File: src/rtl/operand_entry_if.sv
// Button inputs and subtractor-facing outputs of the operand entry controller.
//   btn_inc_n, btn_next_n, btn_bin_n : raw active-low buttons (master -> slave)
//   a_val, b_val, borrow_in          : registered subtractor operands (slave -> master)
//   operands_valid                   : high while the SHOW phase is active
//   phase_led                        : one-hot phase {SHOW, ENTER_B, ENTER_A}
interface operand_entry_if;
    logic       btn_inc_n;
    logic       btn_next_n;
    logic       btn_bin_n;
    logic [3:0] a_val;
    logic [3:0] b_val;
    logic       borrow_in;
    logic       operands_valid;
    logic [2:0] phase_led;

    modport master (
        output btn_inc_n, btn_next_n, btn_bin_n,
        input  a_val, b_val, borrow_in, operands_valid, phase_led
    );

    modport slave (
        input  btn_inc_n, btn_next_n, btn_bin_n,
        output a_val, b_val, borrow_in, operands_valid, phase_led
    );
endinterface

File: src/rtl/operand_entry.sv
// Debounces three push-buttons and walks the user through entering two 4-bit
// operands and a borrow-in bit for the board's 4-bit subtractor.
//   clk : system clock, rising edge
//   rst : synchronous reset, active-high
//   bus : operand_entry_if.slave (raw buttons in, registered operands/status out)
module operand_entry #(
    parameter int unsigned DEBOUNCE_CYCLES = 270000
) (
    input  logic              clk,
    input  logic              rst,
    operand_entry_if.slave    bus
);
    localparam int unsigned NUM_BTN = 3;
    localparam int unsigned CNT_W   = 24;
    localparam int unsigned DATA_W  = 4;
    localparam int unsigned PHASE_W = 3;
    localparam int unsigned BTN_INC  = 0;
    localparam int unsigned BTN_NEXT = 1;
    localparam int unsigned BTN_BIN  = 2;
    localparam logic [CNT_W-1:0] CNT_LAST = CNT_W'(DEBOUNCE_CYCLES - 1);

    typedef enum logic [1:0] {
        ENTER_A = 2'd0,
        ENTER_B = 2'd1,
        SHOW    = 2'd2
    } stateType;

    logic [NUM_BTN-1:0] rawN;
    logic [NUM_BTN-1:0] sync1;
    logic [NUM_BTN-1:0] sync2;
    logic [NUM_BTN-1:0] stableLvl;
    logic [NUM_BTN-1:0] stablePrev;
    logic [NUM_BTN-1:0] pressEvt;
    logic [CNT_W-1:0]   cnt [NUM_BTN];

    stateType           state, stateNext;
    logic [DATA_W-1:0]  aReg, aNext;
    logic [DATA_W-1:0]  bReg, bNext;
    logic               borReg, borNext;
    logic               validReg, validNext;
    logic [PHASE_W-1:0] ledReg, ledNext;

    assign rawN = {bus.btn_bin_n, bus.btn_next_n, bus.btn_inc_n};

    // Synchronise, debounce and edge-detect each button; all lanes are identical.
    always_ff @(posedge clk) begin
        if (rst) begin
            sync1      <= '1;
            sync2      <= '1;
            stableLvl  <= '1;
            stablePrev <= '1;
            pressEvt   <= '0;
            for (int i = 0; i < NUM_BTN; i++) begin
                cnt[i] <= '0;
            end
        end else begin
            sync1      <= rawN;
            sync2      <= sync1;
            stablePrev <= stableLvl;
            // Registered press pulse: stable level fell on the previous edge.
            pressEvt   <= stablePrev & ~stableLvl;
            for (int i = 0; i < NUM_BTN; i++) begin
                if (sync2[i] == stableLvl[i]) begin
                    cnt[i] <= '0;
                end else if (cnt[i] == CNT_LAST) begin
                    stableLvl[i] <= sync2[i];
                    cnt[i]       <= '0;
                end else begin
                    cnt[i] <= cnt[i] + CNT_W'(1);
                end
            end
        end
    end

    // Phase state and operand registers.
    always_ff @(posedge clk) begin
        if (rst) begin
            state    <= ENTER_A;
            aReg     <= '0;
            bReg     <= '0;
            borReg   <= 1'b0;
            validReg <= 1'b0;
            ledReg   <= PHASE_W'(1);
        end else begin
            state    <= stateNext;
            aReg     <= aNext;
            bReg     <= bNext;
            borReg   <= borNext;
            validReg <= validNext;
            ledReg   <= ledNext;
        end
    end

    // Next phase and operand values; next beats inc, borrow toggle uses the current phase.
    always_comb begin
        stateNext = state;
        aNext     = aReg;
        bNext     = bReg;
        borNext   = borReg;

        if (pressEvt[BTN_BIN] && (state != SHOW)) begin
            borNext = ~borReg;
        end

        unique case (state)
            ENTER_A: begin
                if (pressEvt[BTN_NEXT]) begin
                    stateNext = ENTER_B;
                end else if (pressEvt[BTN_INC]) begin
                    aNext = aReg + DATA_W'(1);
                end
            end
            ENTER_B: begin
                if (pressEvt[BTN_NEXT]) begin
                    stateNext = SHOW;
                end else if (pressEvt[BTN_INC]) begin
                    bNext = bReg + DATA_W'(1);
                end
            end
            SHOW: begin
                if (pressEvt[BTN_NEXT]) begin
                    stateNext = ENTER_A;
                    aNext     = '0;
                    bNext     = '0;
                    borNext   = 1'b0;
                end
            end
            default: begin
                stateNext = ENTER_A;
            end
        endcase

        validNext = (stateNext == SHOW);
        unique case (stateNext)
            ENTER_A: ledNext = 3'b001;
            ENTER_B: ledNext = 3'b010;
            SHOW:    ledNext = 3'b100;
            default: ledNext = 3'b001;
        endcase
    end

    assign bus.a_val          = aReg;
    assign bus.b_val          = bReg;
    assign bus.borrow_in      = borReg;
    assign bus.operands_valid = validReg;
    assign bus.phase_led      = ledReg;
endmodule

File: src/flat_wrapper.sv
// flat-port wrapper written by rule: the top's interface ports become plain ports
module operand_entry_flat 
#(
    parameter int unsigned DEBOUNCE_CYCLES = 270000
)
  (clk, rst, bus_btn_inc_n, bus_btn_next_n, bus_btn_bin_n, bus_a_val, bus_b_val, bus_borrow_in, bus_operands_valid, bus_phase_led);
  operand_entry_if bus_i ();
  input  logic clk;
  input  logic rst;
  input wire logic [$bits(bus_i.btn_inc_n)-1:0] bus_btn_inc_n;
  input wire logic [$bits(bus_i.btn_next_n)-1:0] bus_btn_next_n;
  input wire logic [$bits(bus_i.btn_bin_n)-1:0] bus_btn_bin_n;
  output wire logic [$bits(bus_i.a_val)-1:0] bus_a_val;
  output wire logic [$bits(bus_i.b_val)-1:0] bus_b_val;
  output wire logic [$bits(bus_i.borrow_in)-1:0] bus_borrow_in;
  output wire logic [$bits(bus_i.operands_valid)-1:0] bus_operands_valid;
  output wire logic [$bits(bus_i.phase_led)-1:0] bus_phase_led;
  assign bus_i.btn_inc_n = bus_btn_inc_n;
  assign bus_i.btn_next_n = bus_btn_next_n;
  assign bus_i.btn_bin_n = bus_btn_bin_n;
  assign bus_a_val = bus_i.a_val;
  assign bus_b_val = bus_i.b_val;
  assign bus_borrow_in = bus_i.borrow_in;
  assign bus_operands_valid = bus_i.operands_valid;
  assign bus_phase_led = bus_i.phase_led;
  operand_entry #(.DEBOUNCE_CYCLES(DEBOUNCE_CYCLES)) u_core (.clk(clk), .rst(rst), .bus(bus_i));
endmodule
File: config.mk
export PLATFORM = ihp-sg13g2
export DESIGN_NAME = operand_entry_flat
export DESIGN_NICKNAME = d
export VERILOG_FILES = /design/src/rtl/operand_entry_if.sv /design/src/rtl/operand_entry.sv /design/src/flat_wrapper.sv
export SDC_FILE = /design/constraint.sdc
export NUM_CORES = 1
export LEC_CHECK = 0
export ABC_AREA = 1
export BUFFER_PORTS_ARGS = -buffer_cell sg13g2_buf_2
export CORE_ASPECT_RATIO = 1.1
export CORE_MARGIN = 20
export CORE_UTILIZATION = 45
export DETAILED_ROUTE_END_ITERATION = 8
export PLACE_DENSITY = 0.67
export SYNTH_ARGS = -nofsm -noshare
export SYNTH_HDL_FRONTEND = slang
export SYNTH_SLANG_ARGS = --single-unit
File: constraint.sdc
create_clock -name clk -period 2.8 [get_ports clk]
set_input_delay 0.14 -clock clk [delete_from_list [all_inputs] [get_ports clk]]
set_output_delay 0.14 -clock clk [all_outputs]
set_load 0.05 [all_outputs]
==> flow_summary.yaml, run 1 <==
synth:
  synth_ff_type: "dfrbpq_1"
  synth_top_area_share_pct: 60.0
  avgSynthCellArea_sq_um: 16.3
  synth_area_leaders: "dfrbpq_1 (60%), nor2_1 (7.7%), nor3_1 (7.4%), inv_1 (4.8%), nand2_1 (3.8%)"
  ys_top_cells_by_count: "dfrbpq_1 (101), nor2_1 (88), inv_1 (73)"
  syn_area_sq_um: 8240
  synthCells: 505
  synth_top_cell_by_area: "dfrbpq_1"
  yosys_warnings: 1
  ys_seq_elements: 101
  yosysSeqAreaShare_pct: 60.0
  synth_most_common_cell: "dfrbpq_1"
  synth_cell_types: 22
final_layout:
  drive_above_1_share_pct: 8.37
  area_delta_synth_final_pct: 17.1
  insertedDiodeCount: 0
  n_fill_cell: 960
  nets: 653
  finish.utilization_pct: 55.2
power:
  p_seq_share_pct: 70.1
  switchingPower_mw: 0.376
  p_int_mw: 2.38
  irDropWorstVdd_v: 0.00215
  p_clk_share_pct: 28.6
  power_density_nw_per_um2: 286
  power_frac_comb_pct: 1.3
  switching_share_pct: 13.6
  leakagePower_nw: 527
clock_tree:
  cts_tree: "built"
  cts_buffers: 17
  clkTransAtPathRegs_ns: 0.04
  cts_max_level: 4
  ctsRootBufferMaster: "buf_4"
  clock_path_buffers: 2
  worstSkewPairLatency_ns: 0.34
  clock_sinks: 101
  post-cts-setup-buffers: 0
worst_setup_path:
  cp_max_fo: 5
  reg2regPathDepth: 11
  cp.arrival_ns: 2.35
  required_ns: 3.02
  ff2ff_setup_slack_ns: 0.67
  critPathLaunch: "u_core.cnt[0][1]"
  rr_endpoint: "u_core.cnt[0][23]"
  worstSetupEndpointType: "flip-flop"
  start_kind: "flip-flop"
  r2r-start: "u_core.cnt[0][1]"
  setup.worst_path.end: "u_core.cnt[0][23]"
  path_class: "reg2reg"
detailed_routing:
  top_layer: "Metal4"
  drcViolationCount: 0
  drt_pass1_iterations: 4
  wl_um: 10500
  routedWlPerCell_um: 16.0
  drt_iter0_drc: 148
  vias: 3388
  wl_metal2_um: 5860
  ant_nets: 0
  via_per_inst: 5.16
  wl_metal3_um: 4570
  metal4_length_um: 99
timing:
  drv_fanout: 1
  worst_pin_slew_ns: 0.329
  clock.fmax_mhz: 469
  finalCritPeriodShare_pct: 76.1
  max_slew_margin_pct: 86.9
  rsz0062_at_grt: "no"
  fin_setup_tns_ns: 0
  min_period_ns: 2.13
  slew_violations: 0
  hold_viol_final: 0
  setup_violations: 0
  fin_skew_ns: 0.00405
die:
  dieArea_sq_um: 30800
  ioPinCount: 18
  die_y_um: 182
  start_util_pct: 47.1
  fp.dieW_um: 169
  taps: 0
  fp-row-count: 36
  core-area_sq_um: 17500
job:
  cap_violations: 0
hold_path:
  hold_depth: 3
  min_path_type: "in2reg"
  hold_path.startpoint: "rst"
placed_design:
  place.gp.congestion: 0.483
  hpwl_um: 8060
  port-buffer-count: 17
grt:
  grt_pass1_wl_um: 18200
  grt.total_usage_pct: 4.98
  grt_pass1_vias: 3343
  gr-total-overflow: 0
  antenna_found_initial: 0
  grt_max_degree: 17
outcome:
  status: "finished with violations"
  violations: "fanout limit"
## registers in the layout (all words and copies together), names as in the netlist
| signal | cells |
|---|---|
| u_core.bus.phase_led | 3 |
| u_core.cnt | 72 |
| u_core.bus.operands_valid | 1 |
| u_core.stablePrev | 3 |
| u_core.pressEvt | 3 |
| u_core.sync2 | 3 |
| u_core.state | 1 |
| u_core.bus.b_val | 4 |
| u_core.bus.a_val | 4 |
| u_core.sync1 | 3 |
| u_core.bus.borrow_in | 1 |
| u_core.stableLvl | 3 |
## cell families (layout without fill, tap and decap cells)
| family | Yosys count | after routing | synth area share, % |
|---|---|---|---|
| compound gates | 44 | 44 | 4.84 |
| xor+xnor | 1 | 1 | 0.176 |
| simple gates | 279 | 279 | 29.5 |
| other cells | 1 | 101 | 0.0880 |
| buf+inv | 79 | 131 | 5.35 |
| flops | 101 | 101 | 60.0 |
## routing by layer
layer | global-route usage, % | up-vias
Metal1 | - | 1924
Metal2 | 12.8 | 1429
Metal3 | 7.71 | 35
Metal4 | 0 | 0
Metal5 | 0 | -
## power by group through the flow
| stage | clock (mW) | combinational, mW | sequential [mW] |
|---|---|---|---|
| 2_1_floorplan | 0 | 0.0243 | 1.95 |
| 3_3_place_gp | 0 | 0.0314 | 1.95 |
| 3_5_place_dp | 0 | 0.0316 | 1.95 |
| 4_1_cts | 0.817 | 0.0343 | 1.93 |
| 5_1_grt | 0.866 | 0.0428 | 1.93 |
| 6_report | 0.790 | 0.0359 | 1.93 |
## metrics by stage
step           instance area, sq um  setup WS, ns  std cells  hold WS [ns]  power (mW)
6_report                       9650         0.669        657         0.129        2.76
4_1_cts                        9650         0.682        657         0.115        2.78
3_5_place_dp                   9150         0.697        626         0.251        1.99
2_1_floorplan                  8970          1.02        605         0.201        1.98
3_3_place_gp                   9150         0.787        626         0.248        1.99
5_1_grt                        9650         0.322        657         0.128        2.84
## layout make-up
cell class                 instances  area (sq um)  share of cell area [%]
clock inverter                    11          59.9                   0.620
inverter                          73           397                    4.12
clock buffer                      17           392                    4.06
timing repair buffer              30           276                    2.86
tie                              101           733                    7.59
multi-input combinational        324          2850                    29.5
sequential                       101          4950                    51.2
## worst max-delay path: stages (launching register included)
cell	delay [ns]
dfrbpq_1	0.20
nand3_1	0.15
nor3_2	0.15
nand4_1	0.21
nor3_2	0.19
nand4_1	0.25
nor3_2	0.17
nand4_1	0.22
nor3_2	0.19
nand3_1	0.14
nand2_1	0.06
nor2b_2	0.09
## timing repair
action                                 CTS  global route
hold buffers                             3             0
gates resized for setup                  0             0
endpoints found under the hold margin    3             0
## cells in the final DEF (no fill, tap or decap), drive strengths merged
cell,synthesis,routed
buf,6,44
a21oi,27,27
nand3,9,9
nor4,7,7
and3,2,2
dlygate4sd3,0,3
inv,73,84
dfrbpq,101,101
xor2,1,1
nand2,47,47
nand4,15,15
nor2b,16,16
nor2,92,92
o21ai,17,17
and2,7,7
nand2b,10,10
tiehi,1,101
nor3,74,74
## worst min-delay path by stage
| stage | end | slack [ns] |
|---|---|---|
| finish | u_core.bus.phase_led[2] | 0.13 |
| global placement | u_core.pressEvt[1] | 0.25 |
| detailed placement | u_core.pressEvt[1] | 0.25 |
| CTS | u_core.bus.phase_led[2] | 0.11 |
| global route | u_core.bus.phase_led[2] | 0.13 |
| floorplan | u_core.bus.phase_led[1] | 0.20 |
No activity file was read; power rests on OpenSTA's default activity.
==> inputs of run 2 (changes only) <==
--- a/config.mk
+++ b/config.mk
@@ -11,7 +11,7 @@
 export CORE_MARGIN = 20
 export CORE_UTILIZATION = 45
 export DETAILED_ROUTE_END_ITERATION = 8
-export PLACE_DENSITY = 0.67
+export PLACE_DENSITY = 0.69
 export SYNTH_ARGS = -nofsm -noshare
 export SYNTH_HDL_FRONTEND = slang
 export SYNTH_SLANG_ARGS = --single-unit
==> constraint.sdc (replaced) <==
create_clock -name clk -period 1.85 [get_ports clk]
set_input_delay 0.0925 -clock clk [delete_from_list [all_inputs] [get_ports clk]]
set_output_delay 0.0925 -clock clk [all_outputs]
set_load 0.05 [all_outputs]
==> flow_summary.yaml, run 2 (same netlist as run 1, synthesis figures left out) <==
final_layout:
  top_register: "u_core.cnt"
  area_delta_synth_final_pct: 23.9
  drive_above_1_share_pct: 13.9
  design_area_sq_um: 10200
  n_fill_cell: 963
  layout_common_cells: "tiehi (101), dfrbpq_1 (93), inv_1 (83), nor2_1 (80), nor3_1 (62)"
  finish.utilization_pct: 58.4
  layout_commonest_cell: "tiehi"
  insertedDiodeCount: 0
  post_layout_nonfiller_instances: 711
  largest_reg_flops: 72
  nets: 707
grt:
  grt_pass1_wl_um: 19000
  grt.total_usage_pct: 5.19
  gr-total-overflow: 0
  antenna_found_initial: 0
  grt_max_degree: 17
  grt_pass1_vias: 3515
detailed_routing:
  routedWlPerCell_um: 16.3
  via_per_inst: 5.03
  ant_nets: 0
  vias: 3577
  drt_iter0_drc: 164
  drcViolationCount: 0
  drt_pass1_iterations: 4
  wl_um: 11600
timing:
  fin_setup_tns_ns: 0
  worst_pin_slew_ns: 0.320
  finalCritPeriodShare_pct: 98.5
  hold_viol_final: 0
  rsz0062_at_grt: "yes"
  holdWs_ns: 0.257
  setup_slack_ns: 0.0276
  fin_skew_ns: 0.00617
  drv_fanout: 1
  slew_violations: 0
  max_slew_margin_pct: 87.2
  min_period_ns: 1.82
  clock.fmax_mhz: 549
  setup_violations: 0
outcome:
  status: "finished with violations"
  violations: "fanout limit"
placed_design:
  hpwl_um: 8180
  place.gp.congestion: 0.480
  dpl-instance-area_sq_um: 9270
  dp.cells: 642
  port-buffer-count: 17
  pre_cts_ws_ns: -0.0363
worst_setup_path:
  rr_endpoint: "u_core.cnt[2][23]"
  path_class: "reg2reg"
  r2r-start: "u_core.cnt[2][0]"
  cp_max_fo: 5
  reg2regPathDepth: 15
  ff2ff_setup_slack_ns: 0.03
  cp.arrival_ns: 2.05
  crit_chain: "nand2_2 > nor2b_2 > nand2_2 > nor2b_2 > nand2_2 > nor2_2 > nand2_2 > nor2_2 > nand4_1 > nor3_2 > nand4_1 > nor3_2 > nand4_1 > nand2_1 > nor2_2"
  required_ns: 2.08
  worstSetupEndpointType: "flip-flop"
  crit_slowest_cell: "dfrbpq_2"
  max_stage_delay_ns: 0.20
  path_common_cell: "nand2_2"
  start_kind: "flip-flop"
clock_tree:
  clock_sinks: 101
  cts_buffers: 17
  clock_path_buffers: 2
  cts_max_level: 4
  ctsRootBufferMaster: "buf_4"
  clkTransAtPathRegs_ns: 0.04
  cts_tree: "built"
  worstSkewPairLatency_ns: 0.34
die:
  taps: 0
  fp-row-count: 36
  fp.dieW_um: 169
  die_y_um: 182
  ioPinCount: 18
  start_util_pct: 47.1
  dieArea_sq_um: 30800
  core-area_sq_um: 17500
hold_path:
  hold_path.startpoint: "u_core.stablePrev[2]"
  min_path_type: "reg2reg"
  hold_end: "u_core.pressEvt[2]"
  hold_depth: 1
power:
  fin_total_pwr_mw: 4.18
  power_density_nw_per_um2: 409
  leakagePower_nw: 492
  irDropWorstVdd_v: 0.00523
job:
  cap_violations: 0
==> run 2: cell count changes in the layout (fill, tap and decap cells not counted), moves of 6 or more <==
| cell | before | now |
|---|---|---|
| nand2_2 | 4 | 16 |
| dfrbpq_2 | 0 | 8 |
| nor2_1 | 88 | 80 |
| dfrbpq_1 | 101 | 93 |
| nor2_2 | 4 | 12 |
| buf_2 | 17 | 23 |
| nand2_1 | 43 | 31 |
| buf_1 | 10 | 57 |
==> run 2: critical path: cells and delay by family (launching register included) <==
kind             cells  cell delay [ns]
DFF                  1             0.20
and+or+nand+nor     15             1.51
==> run 2: layout make-up <==
type | instances | area, sq um | share of cell area (%)
inverter | 73 | 399 | 3.91
clock buffer | 17 | 392 | 3.84
clock inverter | 11 | 59.9 | 0.586
sequential | 101 | 4960 | 48.6
timing repair buffer | 84 | 688 | 6.73
multi-input combinational | 324 | 2980 | 29.2
tie | 101 | 733 | 7.18
==> run 2: worst max-delay path by stage <==
stage	startpoint	to	slack, ns
6_report	u_core.cnt[2][0]	u_core.cnt[2][23]	0.03
4_1_cts	u_core.cnt[2][0]	u_core.cnt[2][23]	0.006
3_5_place_dp	u_core.cnt[1][0]	u_core.cnt[1][20]	-0.04
3_3_place_gp	u_core.cnt[1][0]	u_core.cnt[1][20]	0.03
2_1_floorplan	u_core.cnt[0][0]	u_core.cnt[0][23]	0.07
5_1_grt	u_core.cnt[2][0]	u_core.cnt[2][23]	-0.16
==> run 2: power by group <==
group	internal, mW	switching [mW]	total (mW)
Clock	0.671	0.527	1.20
Combinational	0.0148	0.0425	0.0573
Sequential	2.92	0.00230	2.93
==> run 2: layer usage <==
metal,track usage (%),vias up,share of wire (%),wire length (um)
Metal3,7.89,40,41,4750
Metal5,0,-,0,0
Metal4,0,0,1.2,142
Metal1,-,2022,-,-
Metal2,13.5,1515,58,6670
==> run 2: repair_timing <==
action / CTS / global route
endpoints found under the setup margin: 9 / 18
gates resized for setup: 8 / 35
pin swaps: 6 / 30
setup buffers: 7 / 35
hold buffers: 4 / 0
hold endpoints to repair: 10 / 0
